The PDK used here is IHP SG13G2 with a modified .lib file: the timing, capacitance and power values were changed, while the .lef, .gds and wire RC files are unchanged. All results below are for the modified .lib, and differ from what the original PDK gives.

`src/rtl/apb_req_arbiter.sv`:
```
// ============================================================================
// Module   : apb_req_arbiter
// Brief    : Two-requester round-robin front end feeding an APB master command
//            port; issues one transfer at a time and returns ack/read data.
// Revision : 1.0 - initial release
// ============================================================================
`default_nettype none

module apb_req_arbiter #(
    parameter int ADDR_W  = 32,
    parameter int DATA_W  = 32,
    parameter int SEL_BIT = 12
) (
    input  logic              pclk,
    input  logic              prst,
    input  logic              req0_valid,
    input  logic              req0_write,
    input  logic [ADDR_W-1:0] req0_addr,
    input  logic [DATA_W-1:0] req0_wdata,
    output logic              req0_ack,
    output logic [DATA_W-1:0] req0_rdata,
    input  logic              req1_valid,
    input  logic              req1_write,
    input  logic [ADDR_W-1:0] req1_addr,
    input  logic [DATA_W-1:0] req1_wdata,
    output logic              req1_ack,
    output logic [DATA_W-1:0] req1_rdata,
    output logic              m_valid,
    output logic              m_pwrite,
    output logic [ADDR_W-1:0] m_paddr,
    output logic [DATA_W-1:0] m_pwdata,
    output logic [1:0]        m_pselx,
    input  logic              penable,
    input  logic              pready,
    input  logic [DATA_W-1:0] prdata,
    output logic              busy,
    output logic              grant_id
);

    typedef enum logic [1:0] {
        S_IDLE  = 2'd0,
        S_ISSUE = 2'd1,
        S_WAIT  = 2'd2,
        S_RESP  = 2'd3
    } state_t;

    state_t            state_q, state_d;
    logic              last_grant_q, last_grant_d;
    logic              grant_id_q, grant_id_d;
    logic              busy_q, busy_d;
    logic              m_valid_q, m_valid_d;
    logic              m_pwrite_q, m_pwrite_d;
    logic [ADDR_W-1:0] m_paddr_q, m_paddr_d;
    logic [DATA_W-1:0] m_pwdata_q, m_pwdata_d;
    logic [1:0]        m_pselx_q, m_pselx_d;
    logic              ack0_q, ack0_d;
    logic              ack1_q, ack1_d;
    logic [DATA_W-1:0] rdata0_q, rdata0_d;
    logic [DATA_W-1:0] rdata1_q, rdata1_d;

    logic              w_sel;
    logic [ADDR_W-1:0] w_addr;

    // On a tie the requester that did not win last time gets the bus.
    assign w_sel  = (req0_valid && req1_valid) ? ~last_grant_q : req1_valid;
    assign w_addr = w_sel ? req1_addr : req0_addr;

    always_comb begin
        state_d      = state_q;
        last_grant_d = last_grant_q;
        grant_id_d   = grant_id_q;
        m_valid_d    = 1'b0;
        m_pwrite_d   = m_pwrite_q;
        m_paddr_d    = m_paddr_q;
        m_pwdata_d   = m_pwdata_q;
        m_pselx_d    = m_pselx_q;
        ack0_d       = 1'b0;
        ack1_d       = 1'b0;
        rdata0_d     = rdata0_q;
        rdata1_d     = rdata1_q;

        case (state_q)
            S_IDLE: begin
                if (req0_valid || req1_valid) begin
                    grant_id_d   = w_sel;
                    last_grant_d = w_sel;
                    m_valid_d    = 1'b1;
                    m_pwrite_d   = w_sel ? req1_write : req0_write;
                    m_paddr_d    = w_addr;
                    m_pwdata_d   = w_sel ? req1_wdata : req0_wdata;
                    m_pselx_d    = w_addr[SEL_BIT] ? 2'b10 : 2'b01;
                    state_d      = S_ISSUE;
                end
            end
            S_ISSUE: begin
                state_d = S_WAIT;
            end
            S_WAIT: begin
                if (penable && pready) begin
                    if (grant_id_q) begin
                        rdata1_d = prdata;
                        ack1_d   = 1'b1;
                    end else begin
                        rdata0_d = prdata;
                        ack0_d   = 1'b1;
                    end
                    state_d = S_RESP;
                end
            end
            S_RESP: begin
                m_pselx_d  = 2'b00;
                m_pwrite_d = 1'b0;
                m_paddr_d  = '0;
                state_d    = S_IDLE;
            end
            default: begin
                state_d = S_IDLE;
            end
        endcase

        busy_d = (state_d != S_IDLE);
    end

    always_ff @(posedge pclk) begin
        if (prst) begin
            state_q      <= S_IDLE;
            last_grant_q <= 1'b1;
            grant_id_q   <= 1'b0;
            busy_q       <= 1'b0;
            m_valid_q    <= 1'b0;
            m_pwrite_q   <= 1'b0;
            m_paddr_q    <= '0;
            m_pwdata_q   <= '0;
            m_pselx_q    <= 2'b00;
            ack0_q       <= 1'b0;
            ack1_q       <= 1'b0;
            rdata0_q     <= '0;
            rdata1_q     <= '0;
        end else begin
            state_q      <= state_d;
            last_grant_q <= last_grant_d;
            grant_id_q   <= grant_id_d;
            busy_q       <= busy_d;
            m_valid_q    <= m_valid_d;
            m_pwrite_q   <= m_pwrite_d;
            m_paddr_q    <= m_paddr_d;
            m_pwdata_q   <= m_pwdata_d;
            m_pselx_q    <= m_pselx_d;
            ack0_q       <= ack0_d;
            ack1_q       <= ack1_d;
            rdata0_q     <= rdata0_d;
            rdata1_q     <= rdata1_d;
        end
    end

    assign req0_ack   = ack0_q;
    assign req0_rdata = rdata0_q;
    assign req1_ack   = ack1_q;
    assign req1_rdata = rdata1_q;
    assign m_valid    = m_valid_q;
    assign m_pwrite   = m_pwrite_q;
    assign m_paddr    = m_paddr_q;
    assign m_pwdata   = m_pwdata_q;
    assign m_pselx    = m_pselx_q;
    assign busy       = busy_q;
    assign grant_id   = grant_id_q;

endmodule

`default_nettype wire

```
`config.mk`:
```
export PLATFORM = ihp-sg13g2
export DESIGN_NAME = apb_req_arbiter
export DESIGN_NICKNAME = d
export VERILOG_FILES = /design/src/rtl/apb_req_arbiter.sv
export SDC_FILE = /design/constraint.sdc
export NUM_CORES = 1
export LEC_CHECK = 0
export BUFFER_PORTS_ARGS = -buffer_cell sg13g2_buf_2
export CORE_MARGIN = 25
export CORE_UTILIZATION = 50
export DETAILED_ROUTE_END_ITERATION = 12
export GPL_TIMING_DRIVEN = 0
export LIB_FILES = /design/modified/sg13g2_stdcell_typ_1p20V_25C.lib
export PLACE_DENSITY = 0.83
export SLEW_MARGIN = 10
export SYNTH_ARGS = -nofsm -noshare
export SYNTH_HDL_FRONTEND = slang
export SYNTH_SLANG_ARGS = --single-unit
export TNS_END_PERCENT = 30
```
`constraint.sdc`:
```
create_clock -name pclk -period 2.55 [get_ports pclk]
set_clock_uncertainty 0.05 [all_clocks]
set_input_delay 0.51 -clock pclk [delete_from_list [all_inputs] [get_ports pclk]]
set_output_delay 0.51 -clock pclk [all_outputs]
set_load 0.01 [all_outputs]
```
`ihp-sg13g2_excerpts/config.mk`:
```
# Some lines of ihp-sg13g2/config.mk
# The design's config.mk overrides what is set with ?=.
export DONT_USE_CELLS += \
sg13g2_lgcp_1 \
sg13g2_sighold \
sg13g2_slgcp_1 \
sg13g2_dfrbp_2
export MIN_ROUTING_LAYER    ?= Metal2
export MAX_ROUTING_LAYER    ?= Metal5
```
`ihp-sg13g2_excerpts/tech.lef`:
```
# Some lines of ihp-sg13g2/lef/sg13g2_tech.lef
LAYER Metal2
  TYPE ROUTING ;
  DIRECTION VERTICAL ;
  PITCH 0.48 ;
  WIDTH 0.20 ;
END Metal2
LAYER Metal3
  TYPE ROUTING ;
  DIRECTION HORIZONTAL ;
  PITCH 0.42 ;
  WIDTH 0.20 ;
END Metal3
LAYER Metal4
  TYPE ROUTING ;
  DIRECTION VERTICAL ;
  PITCH 0.48 ;
  WIDTH 0.20 ;
END Metal4
LAYER Metal5
  TYPE ROUTING ;
  DIRECTION HORIZONTAL ;
  PITCH 0.42 ;
  WIDTH 0.20 ;
END Metal5
# Some lines of ihp-sg13g2/lef/sg13g2_stdcell.lef
SITE CoreSite
  CLASS CORE ;
  SIZE 0.48 BY 3.78 ;
END CoreSite
```
`ihp-sg13g2_excerpts/setRC.tcl`:
```
# Some lines of ihp-sg13g2/setRC.tcl
# Resistance in kohm and capacitance in pF, per um of wire. Final timing uses extracted values instead.
set_layer_rc -layer Metal2 -resistance 2.53519E-03 -capacitance 1.69121E-04
set_layer_rc -layer Metal3 -resistance 1.54329E-03 -capacitance 1.82832E-04
set_layer_rc -layer Metal4 -resistance 6.31424E-04 -capacitance 1.66454E-04
set_layer_rc -layer Metal5 -resistance 6.84051E-04 -capacitance 8.57431E-05
set_wire_rc -signal -resistance 2.07259E-03 -capacitance 1.73072E-04
set_wire_rc -clock -resistance 2.48603E-03 -capacitance 1.44812E-04
```
`ihp-sg13g2_excerpts/modified/cells.lib`:
```
/* modified .lib: these are not the original PDK's values */
/* Excerpt of the modified library that the flow read. Cells: for some kinds of gate, the type with
   the most total area after synthesis (run 1). It also covers part of the worst setup path after
   layout (run 1). Some of that path's arcs have their delay table, with only the index points near
   the path's slews and loads. Of an arc's conditions, only those that set its delay on the path are
   kept. The other tables are samples, cut to their first index points. Other cells, attributes and
   tables are omitted. */
/* /design/modified/sg13g2_stdcell_typ_1p20V_25C.lib (modified) */
library (sg13g2_stdcell_typ_1p20V_25C) {
  delay_model : table_lookup;
  capacitive_load_unit (1,pf);
  leakage_power_unit : "1pW";
  time_unit : "1ns";
  voltage_unit : "1V";
  input_threshold_pct_fall : 50;
  input_threshold_pct_rise : 50;
  nom_voltage : 1.2;
  output_threshold_pct_fall : 50;
  output_threshold_pct_rise : 50;
  slew_lower_threshold_pct_fall : 20;
  slew_lower_threshold_pct_rise : 20;
  slew_upper_threshold_pct_fall : 80;
  slew_upper_threshold_pct_rise : 80;
  power_lut_template (POWER_7x7ds1) {
    variable_1 : input_transition_time;
    variable_2 : total_output_net_capacitance;
  }
  lu_table_template (TIMING_DELAY_7x7ds1) {
    variable_1 : input_net_transition;
    variable_2 : total_output_net_capacitance;
  }
  power_lut_template (passive_POWER_7x1ds1) {
    variable_1 : input_transition_time;
  }
  cell (sg13g2_a21o_1) {
    area : 12.7008;
    pin (X) {
      direction : "output";
      function : "((A1*A2)+B1)";
      timing () {
        related_pin : "A2";
        timing_sense : positive_unate;
        timing_type : combinational;
        when : "!B1";
        cell_fall (TIMING_DELAY_7x7ds1) {
          index_1 ("0.0186, 0.0966, 0.174");
          index_2 ("0.001, 0.0234, 0.039");
          values ( \
            "0.208145, 0.341618, 0.416511", \
            "0.272834, 0.40767, 0.482434", \
            "0.317855, 0.455539, 0.530918" \
          );
        }
      }
    }
    pin (A1) {
      direction : "input";
      capacitance : 0.00331545;
    }
    pin (A2) {
      direction : "input";
      capacitance : 0.00342495;
    }
    pin (B1) {
      direction : "input";
      capacitance : 0.00321059;
    }
  }
  cell (sg13g2_a21oi_1) {
    area : 9.072;
    cell_leakage_power : 65.2519;
    pin (Y) {
      direction : "output";
      function : "!((A1*A2)+B1)";
      internal_power () {
        related_pin : "B1";
        rise_power (POWER_7x7ds1) {
          index_1 ("0.0186, 0.0966");
          index_2 ("0.001, 0.0234, 0.039");
          values ( \
            "0.00227092, 0.00272402, 0.00268222", \
            "0.00221073, 0.00247201, 0.00252065" \
          );
        }
      }
    }
    pin (A1) {
      direction : "input";
      capacitance : 0.00367698;
    }
    pin (A2) {
      direction : "input";
      capacitance : 0.00372038;
    }
    pin (B1) {
      direction : "input";
      capacitance : 0.00351151;
    }
  }
  cell (sg13g2_and2_1) {
    area : 9.072;
    cell_leakage_power : 114.216;
    pin (X) {
      direction : "output";
      function : "(A*B)";
      timing () {
        related_pin : "B";
        timing_sense : positive_unate;
        timing_type : combinational;
        cell_rise (TIMING_DELAY_7x7ds1) {
          index_1 ("0.0186, 0.0966");
          index_2 ("0.001, 0.0234");
          values ( \
            "0.120469, 0.237502", \
            "0.173029, 0.291404" \
          );
        }
      }
    }
    pin (A) {
      direction : "input";
      capacitance : 0.00284767;
    }
    pin (B) {
      direction : "input";
      capacitance : 0.00284045;
    }
  }
  cell (sg13g2_buf_8) {
    area : 23.5872;
    cell_leakage_power : 464.102;
    pin (X) {
      direction : "output";
      function : "A";
      timing () {
        related_pin : "A";
        timing_sense : positive_unate;
        timing_type : combinational;
        cell_rise (TIMING_DELAY_7x7ds1) {
          index_1 ("0.0186, 0.0966, 0.174");
          index_2 ("0.001, 0.1872");
          values ( \
            "0.0759837, 0.175047", \
            "0.127403, 0.228065", \
            "0.160855, 0.264188" \
          );
        }
      }
    }
    pin (A) {
      direction : "input";
      capacitance : 0.00907973;
    }
  }
  cell (sg13g2_dfrbpq_1) {
    area : 48.9888;
    cell_leakage_power : 408.413;
    pin (Q) {
      direction : "output";
      function : "IQ";
      timing () {
        related_pin : "CLK";
        timing_sense : non_unate;
        timing_type : rising_edge;
        cell_fall (TIMING_DELAY_7x7ds1) {
          index_1 ("0.0186, 0.0966");
          index_2 ("0.001, 0.0234");
          values ( \
            "0.246856, 0.334589", \
            "0.30703, 0.394965" \
          );
        }
      }
    }
    pin (CLK) {
      direction : "input";
      capacitance : 0.00265889;
      internal_power () {
        rise_power (passive_POWER_7x1ds1) {
          index_1 ("0.0186, 0.0966");
          values ( \
            "0.00640714, 0.00618309" \
          );
        }
      }
    }
    pin (D) {
      direction : "input";
      capacitance : 0.00136284;
    }
    pin (RESET_B) {
      direction : "input";
      capacitance : 0.00488319;
    }
    ff (IQ,IQN) {
      clear : "RESET_B'";
      clocked_on : "CLK";
      next_state : "D";
    }
  }
  cell (sg13g2_inv_1) {
    area : 5.4432;
    cell_leakage_power : 37.8019;
    pin (Y) {
      direction : "output";
      function : "!(A)";
      timing () {
        related_pin : "A";
        timing_sense : negative_unate;
        timing_type : combinational;
        cell_rise (TIMING_DELAY_7x7ds1) {
          index_1 ("0.0186, 0.0966");
          index_2 ("0.001, 0.0234, 0.039");
          values ( \
            "0.038456, 0.158757, 0.239616", \
            "0.0744885, 0.238199, 0.32228" \
          );
        }
      }
    }
    pin (A) {
      direction : "input";
      capacitance : 0.00364166;
    }
  }
  cell (sg13g2_mux2_1) {
    area : 18.144;
    cell_leakage_power : 150.267;
    pin (X) {
      direction : "output";
      function : "(!S*A0)+(S*A1)";
      timing () {
        related_pin : "S";
        timing_sense : negative_unate;
        timing_type : combinational;
        when : "(A0 * !A1)";
        cell_fall (TIMING_DELAY_7x7ds1) {
          index_1 ("0.0186, 0.0966");
          index_2 ("0.001, 0.0234");
          values ( \
            "0.217613, 0.321354", \
            "0.270027, 0.373655" \
          );
        }
      }
    }
    pin (A0) {
      direction : "input";
      capacitance : 0.00244688;
    }
    pin (A1) {
      direction : "input";
      capacitance : 0.00253846;
    }
    pin (S) {
      direction : "input";
      capacitance : 0.00444427;
    }
  }
  cell (sg13g2_nand2_1) {
    area : 7.2576;
    pin (Y) {
      direction : "output";
      function : "!(A*B)";
      timing () {
        related_pin : "A";
        timing_sense : negative_unate;
        timing_type : combinational;
        cell_rise (TIMING_DELAY_7x7ds1) {
          index_1 ("0.0186, 0.0966, 0.174");
          index_2 ("0.001, 0.0234");
          values ( \
            "0.0358944, 0.137239", \
            "0.0690548, 0.204631", \
            "0.0856033, 0.258027" \
          );
        }
      }
    }
    pin (A) {
      direction : "input";
      capacitance : 0.00271277;
    }
    pin (B) {
      direction : "input";
      capacitance : 0.00279943;
    }
  }
  cell (sg13g2_nand2_2) {
    area : 10.8864;
    cell_leakage_power : 136.506;
    pin (Y) {
      direction : "output";
      function : "!(A*B)";
      internal_power () {
        related_pin : "B";
        rise_power (POWER_7x7ds1) {
          index_1 ("0.0186, 0.0966");
          index_2 ("0.001, 0.0468, 0.078");
          values ( \
            "0.00337709, 0.003669, 0.00361893", \
            "0.00313065, 0.00342864, 0.00346526" \
          );
        }
      }
    }
    pin (A) {
      direction : "input";
      capacitance : 0.00525612;
    }
    pin (B) {
      direction : "input";
      capacitance : 0.00537034;
    }
  }
  cell (sg13g2_nor3_2) {
    area : 16.3296;
    cell_leakage_power : 89.1408;
    pin (Y) {
      direction : "output";
      function : "!(A+B+C)";
      timing () {
        related_pin : "A";
        timing_sense : negative_unate;
        timing_type : combinational;
        cell_rise (TIMING_DELAY_7x7ds1) {
          index_1 ("0.0186, 0.0966, 0.174");
          index_2 ("0.001, 0.0468");
          values ( \
            "0.0998432, 0.392554", \
            "0.135693, 0.431676", \
            "0.156978, 0.462759" \
          );
        }
      }
    }
    pin (A) {
      direction : "input";
      capacitance : 0.00599008;
    }
    pin (B) {
      direction : "input";
      capacitance : 0.00598187;
    }
    pin (C) {
      direction : "input";
      capacitance : 0.00579472;
    }
  }
  cell (sg13g2_o21ai_1) {
    area : 9.072;
    cell_leakage_power : 69.652;
    pin (Y) {
      direction : "output";
      function : "!((A1+A2)*B1)";
      timing () {
        related_pin : "A1";
        timing_sense : negative_unate;
        timing_type : combinational;
        cell_rise (TIMING_DELAY_7x7ds1) {
          index_1 ("0.0186, 0.0966, 0.174");
          index_2 ("0.001, 0.0234");
          values ( \
            "0.0949149, 0.31755", \
            "0.135395, 0.363565", \
            "0.161715, 0.402946" \
          );
        }
      }
    }
    pin (A1) {
      direction : "input";
      capacitance : 0.00380985;
    }
    pin (A2) {
      direction : "input";
      capacitance : 0.00377488;
    }
    pin (B1) {
      direction : "input";
      capacitance : 0.00362688;
    }
  }
  cell (sg13g2_or2_1) {
    area : 9.072;
    cell_leakage_power : 75.8307;
    pin (X) {
      direction : "output";
      function : "(A+B)";
      timing () {
        related_pin : "A";
        timing_sense : positive_unate;
        timing_type : combinational;
        cell_rise (TIMING_DELAY_7x7ds1) {
          index_1 ("0.0186, 0.0966");
          index_2 ("0.001, 0.0234, 0.039");
          values ( \
            "0.0884957, 0.192075, 0.260265", \
            "0.146843, 0.251244, 0.319517" \
          );
        }
      }
    }
    pin (A) {
      direction : "input";
      capacitance : 0.0021725;
    }
    pin (B) {
      direction : "input";
      capacitance : 0.00202147;
    }
  }
  cell (sg13g2_tiehi) {
    area : 7.2576;
    cell_leakage_power : 49.9368;
    pin (L_HI) {
      direction : "output";
      function : "1";
    }
  }
  cell (sg13g2_xnor2_1) {
    area : 14.5152;
    cell_leakage_power : 140.232;
    pin (Y) {
      direction : "output";
      function : "!(A^B)";
      timing () {
        related_pin : "A";
        timing_sense : non_unate;
        timing_type : combinational;
        cell_rise (TIMING_DELAY_7x7ds1) {
          index_1 ("0.0186, 0.0966, 0.174");
          index_2 ("0.001, 0.0234, 0.039");
          values ( \
            "0.0897536, 0.307585, 0.455973", \
            "0.135197, 0.360662, 0.50965", \
            "0.163428, 0.406506, 0.556781" \
          );
        }
      }
    }
    pin (A) {
      direction : "input";
      capacitance : 0.00685858;
    }
    pin (B) {
      direction : "input";
      capacitance : 0.00620774;
    }
  }
}
```
Results with the modified .lib:
After elaboration in Yosys (flattened, before gate mapping) --
Index checks and enable logic that the tools add are counted. Widths: inputs -> output; s select.
Word-level totals: memory bits (read-only) 0, memories 0, word-level logic and storage cells 51, bits in registers 139, bits in latches 0, output and inout bits 136, memory bits (writable) 0, bits of input ports 168
Operators by class: add/subtract/negate cells 0, shift-type cells 0, multiply operators 0, mux-type cells 17, reduce and logical (&&, ||, !) cells 12, bitwise logic cells 5, equal/unequal tests 4, order comparisons 0, divide/modulo/power cells 0
Operator list (number):
- $mux 32 | 3
- $pmux 32 s2 | 1
- $mux 2 | 4
- $pmux 2 s4 | 1
- $mux 1 | 6
- $reduce_and 3->1 | 2
- $not 1->1 | 5
- $eq 2x2->1 const B | 2
- $pmux 2 s2 | 1
- $reduce_and 2->1 | 2
- $reduce_bool 2->1 | 2
- $reduce_or 3->1 | 1
- $eq 2x1->1 const B | 1
- $logic_and 1x1->1 | 2
- $logic_not 2->1 | 1
- $ne 2x2->1 const B | 1
- $pmux 1 s2 | 1
- $reduce_or 2->1 | 1
- $logic_or 1x1->1 | 1

Logic depth before layout (Yosys ltp) --
Gate-level depths: netlist (run 1).
depth in word-level cells 6, gate-level depth with buffers 9, depth with buffers taken out 4

Worst setup path after synthesis (run 1) --
No wires, ideal clock.
path kind input to register, start point input port req0_valid, end point register m_paddr_q[19] (netlist: m_paddr[19]), cell stages on the path 8, slack 0.526 ns, library setup time 0.204 ns, arrival 1.770 ns, path through nand2_1 > buf_2 > and2_1 > buf_2 > buf_8 > buf_4 > mux2_1 > a21o_1
Between the ends: cells in the longest elaborated chain, start to end 5, elaborated cells on any way between the ends 8, those cells by class eq/ne: 1; mux: 4; reduce/logical: 3
Ends and longest elaborated chain:
- start: declaration | line 16 | input logic req0_valid,
- $logic_and 1x1->1 | line 65 | assign w_sel = (req0_valid && req1_valid) ? ~last_grant_q : req1_valid;
- $mux 1 | line 65
- $mux 32 | line 66 | assign w_addr = w_sel ? req1_addr : req0_addr;
- $mux 32 | line 84 | if (req0_valid || req1_valid) begin
- $pmux 32 s2 | line 82 | case (state_q)
- end signal: assignment | line 146 | m_paddr_q <= m_paddr_d;
- end: declaration | line 53 | logic [ADDR_W-1:0] m_paddr_q, m_paddr_d;
Parallel ways exist; a longest one is shown, timed or not. The select of a mux whose other input is x is not followed. A chain may end at the register's enable or synchronous reset.

Final worst setup path (run 1) --
start point register last_grant_q, end point register m_paddr_q[21] (netlist: m_paddr[21])
Between the ends: cells in the longest elaborated chain, start to end 5
Ends and longest elaborated chain:
- start: declaration | line 48 | logic last_grant_q, last_grant_d;
- start signal: assignment | line 141 | last_grant_q <= last_grant_d;
- $not 1->1 | line 65
- $mux 1 | line 65
- $mux 32 | line 66
- $mux 32 | line 84
- $pmux 32 s2 | line 82
No other way between the ends. The select of a mux whose other input is x is not followed.

The excerpt's cells in the synthesized netlist (run 1) --
Cells by type:
- dfrbpq_1 | number 138, area of all instances 6760.5 um^2
- a21oi_1 | number 99, area of all instances 898.1 um^2
- nand2_2 | number 61, area of all instances 664.1 um^2
- o21ai_1 | number 65, area of all instances 589.7 um^2
- mux2_1 | number 32, area of all instances 580.6 um^2
- nand2_1 | number 73, area of all instances 529.8 um^2
- a21o_1 | number 35, area of all instances 444.5 um^2
- buf_8 | number 18, area of all instances 424.6 um^2
- and2_1 | number 35, area of all instances 317.5 um^2
- nor3_2 | number 2, area of all instances 32.7 um^2
- inv_1 | number 5, area of all instances 27.2 um^2
- or2_1 | number 3, area of all instances 27.2 um^2
- xnor2_1 | number 1, area of all instances 14.5 um^2
- tiehi | number 1, area of all instances 7.3 um^2
- other types (12) | number 86, area of all instances 932.6 um^2
- total | number 654, area of all instances 12250.8 um^2

Worst setup path after layout (run 1), arc by arc --
Loads are pin plus wire capacitance. Wire resistance can move a delay away from a plain table lookup.
Start of the path: path kind register to register, clock arrival at the launching flip-flop 0.5405 ns
Arc by arc:
- dfrbpq_1 | arc CLK to Q, transitions rise to fall, wire delay to the input 0.0000 ns, input slew 0.0367 ns, load 0.0120 pF, cell delay 0.3039 ns
- nand2_1 | arc A to Y, transitions fall to rise, wire delay to the input 0.0001 ns, input slew 0.0724 ns, load 0.0054 pF, cell delay 0.0831 ns
- buf_4 | arc A to X, transitions rise to rise, wire delay to the input 0.0001 ns, input slew 0.0650 ns, load 0.0440 pF, cell delay 0.1778 ns
- and2_1 | arc B to X, transitions rise to rise, wire delay to the input 0.0000 ns, input slew 0.0810 ns, load 0.0052 pF, cell delay 0.1849 ns
- buf_2 | arc A to X, transitions rise to rise, wire delay to the input 0.0000 ns, input slew 0.0599 ns, load 0.0214 pF, cell delay 0.1460 ns
- buf_8 | arc A to X, transitions rise to rise, wire delay to the input 0.0002 ns, input slew 0.0739 ns, load 0.0222 pF, cell delay 0.1238 ns
- buf_4 | arc A to X, transitions rise to rise, wire delay to the input 0.0002 ns, input slew 0.0362 ns, load 0.0609 pF, cell delay 0.1752 ns
- buf_4 | arc A to X, transitions rise to rise, wire delay to the input 0.0005 ns, input slew 0.1026 ns, load 0.0176 pF, cell delay 0.1750 ns
- buf_4 | arc A to X, transitions rise to rise, wire delay to the input 0.0002 ns, input slew 0.0507 ns, load 0.0503 pF, cell delay 0.1743 ns
- mux2_1 | arc S to X, transitions rise to fall, wire delay to the input 0.0003 ns, input slew 0.0887 ns, load 0.0071 pF, cell delay 0.2930 ns
- a21o_1 | arc A2 to X, transitions fall to fall, wire delay to the input 0.0001 ns, input slew 0.0710 ns, load 0.0036 pF, cell delay 0.2672 ns
End of the path: arrival 2.6466 ns, data required time 2.8396 ns, slack 0.1930 ns

Results with the modified .lib:
==> summary.txt, run 1 <==
Synth
  – Count of different cell masters after synthesis: 26
  – Synth area leader: dfrbpq_1
  – Most common library cells after synthesis: dfrbpq_1, a21oi_1, nand2_1
  – Dominant register cell in the synthesized netlist: dfrbpq_1
  – Area contributors post-synth: dfrbpq_1, a21oi_1, nand2_2, o21ai_1, mux2_1
  – Top-area cell type share of the netlist area: 55.2%
  – Mean Syn Cell Area: 18.7 um^2
  – Syn. warnings: 1
  – Most common cell in the netlist: dfrbpq_1
  – Post-Syn Instances: 654
  – Cell Area, Synth: 12300 um^2
  – #FFs+latches synth: 138
  – Seq/Total Area, Yosys: 55.2%

Timing
  – Setup TNS: 0 ns
  – Slew Limit Fails: 0
  – Max-fanout violation count: 1
  – Max_slew headroom: 82.5%
  – Worst hold slack: 0.235 ns
  – Fin crit period: 2.36 ns
  – Fmax: 424 MHz
  – Worst slew pin tran: 0.440 ns
  – # setup viols final: 0
  – RSZ-0062 raised after global routing: no
  – Hold Fails Final Rpt: 0
  – Worst setup margin: 0.193 ns
  – Fin crit share: 92.4%

Placement
  – Placed Area: 16300 um^2
  – Worst slack at placement: -0.598 ns
  – DP Wirelength: 28.1 mm
  – Port Buf Inserts: 302
  – Global placement routability congestion: 0.605

Critical path
  – Critical Path Sink Type: flip-flop
  – Worst-path fanout max: 8
  – Crit path DAT: 2.65 ns
  – Worst setup SP type: flip-flop
  – Critical Path RT: 2.84 ns
  – Critical path class: reg -> reg

Finish
  – Area grow syn2layout: 47.1%
  – Finished Cell Area: 18000 um^2
  – Number of diodes: 0
  – Layout net count: 1363
  – Final core utilization: 74.5%
  – Share of cells above drive strength 1: 39.9%

Drt
  – Total number of vias: 6423
  – Antenna viol nets, final: 0
  – Post-DR wirelength/cell: 29.0 um
  – DR pass1 iterations: 5
  – Wire length on Metal2: 18.4 mm
  – Final WL: 34.8 mm
  – WL Metal4: 848 um
  – Wire length on Metal3: 15.6 mm
  – DR vias/cell: 5.34
  – DRT iter0 DRCs: 335
  – Remaining DRCs: 0

Hold path
  – Hold Path Class: in -> reg

CTS
  – # clock sinks: 138
  – CTS Root Cell: buf_8
  – # hold bufs at CTS: 0
  – Clock slew at reported path FFs: 0.04 ns
  – Htree depth: 5
  – Worst skew pair latency: 0.54 ns
  – TritonCTS Buffers: 49
  – CTS tree: done
  – Worst-case clock buffer depth: 3

Global routing
  – GR Overflow Total: 0
  – Number of global-route vias before repair: 6816
  – First-pass GRT wire length: 50.5 mm
  – GRT Total Usage: 10.7%
  – Initial antenna violation count: 0
  – Pin count of the biggest net entering global routing: 17

Die
  – Die Y-Extent: 207 um
  – Die W: 207 um
  – DIE AREA: 42700 um^2
  – IO Count: 304
  – Initial core utilization: 50.7%
  – Core Rows: 41
  – Well Taps: 0
  – Core area: 24200 um^2

Pwr
  – Static Leakage: 419 nW
  – Worst VDD drop: 6670 uV
  – PwrDens: 286 nW/um^2

Run
  – Max_cap viols: 0

Status
  – Violated checks: fanout limit
  – Outcome: finished with violations
## report_power, final
group	switching, mW	internal (mW)
combinational	0.427	0.342
sequential	0.0638	1.83
clock	0.795	1.69
total	1.29	3.87
## layer usage
metal | share of wire [%] | global-route usage [%]
Metal2 | 53 | 26.4
Metal4 | 2.4 | 0
Metal5 | 0.052 | 0
Metal3 | 45 | 17.4
## cell families (layout without fill, tap and decap cells)
family          Yosys count  after routing  share of synthesized area (%)
compound gates          201            201                           16.0
xor+xnor                  1              1                          0.118
buf+inv                  65            477                           6.90
flops                   138            138                           55.2
mux                      32             32                           4.74
other cells               1            138                         0.0592
simple gates            216            216                           17.0
## path summary, 6_finish.rpt
| path | start | to | slack [ns] | cells past startpoint |
|---|---|---|---|---|
| max | last_grant_q | m_paddr[21] | 0.19 | 10 |
| min | prdata[3] | req0_rdata[3] | 0.23 | 3 |
| min reg2reg | req0_rdata[3] | req0_rdata[3] | 0.49 | 2 |
| max reg2reg | last_grant_q | m_paddr[21] | 0.19 | 10 |
## stage by stage
step	power (mW)	instances
global placement	2.62	1093
finish	5.15	1203
detailed placement	2.67	1142
global route	5.37	1203
CTS	5.17	1201
floorplan	2.31	791
## layout make-up
type	instances	area (um^2)
fillers	1045	6160
inverters	5	27.2
tie cells	138	1000
repair buffers	353	3180
plain buffers	60	824
multi-input cells	450	4640
clock buffers	59	1590
flip-flops and latches	138	6760
## state kept, by name, summed over array words and instances (netlist names)
signal	flops
m_paddr	32
m_pwdata	32
req0_rdata	32
req1_rdata	32
state_q	2
busy	1
grant_id	1
last_grant_q	1
m_pselx	1
m_pwrite	1
m_valid	1
req0_ack	1
req1_ack	1
## worst max-delay path, cell delays in order, from the launching register on
cell and delay, ns:
dfrbpq_1 0.30, nand2_1 0.08, buf_4 0.18, and2_1 0.18, buf_2 0.15, buf_8 0.12
buf_4 0.18, buf_4 0.17, buf_4 0.17, mux2_1 0.29, a21o_1 0.27
## what timing repair did
action	4_1_cts	5_1_grt
pin swaps	0	2
resized for setup	5	8
setup buffers	0	2
endpoints found under the setup margin	32	64
## cells in the final DEF (no fill, tap or decap), types with 11 or more instances in the layout
| master | netlist | routed |
|---|---|---|
| buf_2 | 17 | 334 |
| dfrbpq_1 | 138 | 138 |
| tiehi | 1 | 138 |
| a21oi_1 | 99 | 99 |
| nand2_1 | 73 | 73 |
| o21ai_1 | 65 | 65 |
| nand2_2 | 61 | 61 |
| buf_1 | 17 | 57 |
| buf_8 | 18 | 53 |
| and2_1 | 35 | 35 |
| a21o_1 | 35 | 35 |
| nand3b_1 | 34 | 34 |
| mux2_1 | 32 | 32 |
| buf_16 | 0 | 16 |
| buf_4 | 7 | 11 |
No activity file was read; power rests on OpenSTA's default activity.
==> run 2, diff against run 1 <==
--- a/config.mk
+++ b/config.mk
@@ -8,10 +8,11 @@
 export BUFFER_PORTS_ARGS = -buffer_cell sg13g2_buf_2
 export CORE_MARGIN = 25
 export CORE_UTILIZATION = 50
+export CTS_CLUSTER_DIAMETER = 120
 export DETAILED_ROUTE_END_ITERATION = 12
 export GPL_TIMING_DRIVEN = 0
 export LIB_FILES = /design/modified/sg13g2_stdcell_typ_1p20V_25C.lib
-export PLACE_DENSITY = 0.83
+export PLACE_DENSITY_LB_ADDON = 0.25
 export SLEW_MARGIN = 10
 export SYNTH_ARGS = -nofsm -noshare
 export SYNTH_HDL_FRONTEND = slang
Results with the modified .lib:
==> run 2 against run 1 <==
The run still ends with fanout limit unresolved. Flip-flop and latch count stayed put. Sequential power barely moved. Via count fell by 3.3%. First-iteration DRC count fell by 21%. Wire length decreased by 5.0%. Utilization decreased by 0.22 points. Hold slack improved by 0.0051 ns. Non-clock buffer count is 2 lower. Clock-buffer cell count is the same. Register-to-register slack hardly changed. Cell count fell by 0.17%. Die area unchanged.
==> summary.txt, run 2 (synthesized netlist as in run 1, its figures left out) <==
Status
  – Outcome: finished with violations
  – Violated checks: fanout limit

Critical path
  – Critical path class: reg -> reg
  – Critical Path Sink Type: flip-flop
  – Worst path max stage delay: 0.30 ns (about the same)
  – Worst setup SP type: flip-flop
  – Critical Path RT: 2.83 ns (about the same)
  – CP most frequent cell: buf_4
  – Worst-path fanout max: 8 (unchanged)
  – Sequence of cells on the critical path: nand2_1 > buf_2 > and2_1 > buf_2 > buf_8 > buf_4 > buf_4 > buf_4 > mux2_1 > a21o_1
  – Critical Path Slowest Stage Cell: dfrbpq_1
  – Crit path DAT: 2.64 ns (about the same)

Hold path
  – Hold Path Class: in -> reg

Pwr
  – Worst VDD drop: 3970 uV (-40%)
  – Static Leakage: 414 nW (-1.2%)
  – PwrDens: 285 nW/um^2 (-0.24%)
  – Tot Pwr: 5.13 mW (-0.53%)

Timing
  – RSZ-0062 raised after global routing: yes
  – Worst hold slack: 0.240 ns (+0.00505 ns)
  – Worst slew pin tran: 0.489 ns (+0.0487 ns)
  – Slew Limit Fails: 0 (unchanged)
  – Hold Fails Final Rpt: 0 (unchanged)
  – Fmax: 423 MHz (-0.34%)
  – Fin crit share: 92.7% (+0.31 points)
  – Max-fanout violation count: 1 (unchanged)
  – Fin crit period: 2.37 ns (+0.00802 ns)
  – Setup TNS: 0 ns (unchanged)
  – Max_slew headroom: 80.5% (-1.9 points)
  – Worst setup margin: 0.185 ns (-0.00802 ns)
  – # setup viols final: 0 (unchanged)

Drt
  – Antenna viol nets, final: 0 (unchanged)
  – DRT iter0 DRCs: 265 (-21%)
  – DR pass1 iterations: 4 (-1)
  – Total number of vias: 6211 (-3.3%)
  – Post-DR wirelength/cell: 27.6 um (-4.9%)
  – Final WL: 33.1 mm (-5.0%)
  – Remaining DRCs: 0 (unchanged)
  – DR vias/cell: 5.17 (-3.1%)

Die
  – Core area: 24200 um^2 (unchanged)
  – Initial core utilization: 50.7% (unchanged)
  – Core Rows: 41 (unchanged)
  – Die Y-Extent: 207 um (unchanged)
  – Die W: 207 um (unchanged)
  – Well Taps: 0 (unchanged)
  – IO Count: 304 (unchanged)
  – DIE AREA: 42700 um^2 (unchanged)

Placement
  – Global placement routability congestion: 0.598 (-1.2%)
  – Worst slack at placement: -0.576 ns (+0.0218 ns)
  – Placed instance count: 1142 (unchanged)
  – DP Wirelength: 27.2 mm (-3.2%)
  – Port Buf Inserts: 302 (unchanged)
  – Placed Area: 16300 um^2 (unchanged)

CTS
  – CTS tree: done
  – Worst skew pair latency: 0.53 ns (about the same)
  – Htree depth: 5 (unchanged)
  – TritonCTS Buffers: 49 (unchanged)
  – Clock slew at reported path FFs: 0.03 ns (about the same)
  – # clock sinks: 138 (unchanged)
  – # hold bufs at CTS: 0 (unchanged)
  – Worst-case clock buffer depth: 3 (unchanged)
  – CTS Root Cell: buf_8

Finish
  – Share of cells above drive strength 1: 40.0% (+0.15 points)
  – Finished Cell Area: 18000 um^2 (-0.29%)
  – Post-route insts no fill: 1201 (-0.17%)
  – Leading cell type in the layout, fill and taps excluded: buf_2
  – Most frequent cells in the layout: buf_2, dfrbpq_1, tiehi
  – Number of diodes: 0 (unchanged)
  – Area grow syn2layout: 46.7%
  – Layout net count: 1361 (-0.15%)
  – Filler Cell Count: 1094 (+4.7%)
  – Final core utilization: 74.3% (-0.22 points)

Global routing
  – GR Overflow Total: 0 (unchanged)
  – Number of global-route vias before repair: 6596 (-3.2%)
  – GRT Total Usage: 10.1% (-0.60 points)
  – Initial antenna violation count: 0 (unchanged)
  – Pin count of the biggest net entering global routing: 17 (unchanged)
  – First-pass GRT wire length: 47.8 mm (-5.3%)

Run
  – Max_cap viols: 0 (unchanged)
==> run 2: cell count changes in the layout (fill, tap and decap cells not counted), sizes merged <==
cell,before,now
buf,471,469
==> run 2: final cells by class <==
class                      count  area (um^2)  share of cell area [%]
sequential                   138         6760                    37.6
multi-input combinational    450         4640                    25.8
timing repair buffer         351         3130                    17.4
clock buffer                  59         1590                    8.88
tie                          138         1000                    5.57
buffer                        60          818                    4.55
inverter                       5         27.2                   0.151
==> run 2: power by group <==
group	internal [mW]	total [mW]	switching, mW
Sequential	1.83	1.90	0.0617
Clock	1.69	2.48	0.786
Combinational	0.339	0.754	0.414
Total	3.86	5.13	1.26
==> run 2: worst paths after layout <==
path | startpoint | endpoint | slack, ns | cells past startpoint
worst max-delay path | last_grant_q | m_paddr[21] | 0.18 | 10
worst min-delay path | prdata[4] | req1_rdata[4] | 0.24 | 3
worst max register to register | last_grant_q | m_paddr[21] | 0.18 | 10
worst min register to register | req1_rdata[4] | req1_rdata[4] | 0.50 | 2
==> run 2: worst max-delay path: cells and delay by family (launching register included) <==
kind	cells	cell delay, ns
buffers and inverters	6	0.97
AOI/OAI and AO/OA	1	0.27
DFF	1	0.30
and+or+nand+nor	2	0.28
muxes	1	0.30
==> run 2: routing by layer <==
| metal | part of all wire [%] | vias to the layer above | track usage [%] | wire length [um] |
|---|---|---|---|---|
| Metal1 | - | 3289 | - | - |
| Metal5 | 0.057 | - | 0 | 19 |
| Metal3 | 44 | 112 | 16.1 | 14600 |
| Metal2 | 53 | 2807 | 25.2 | 17600 |
| Metal4 | 2.6 | 3 | 0.198 | 857 |
==> run 2: timing repair <==
action / CTS / global route
gates resized for setup: 3 / 11
endpoints found under the setup margin: 11 / 38
setup buffers: 0 / 0
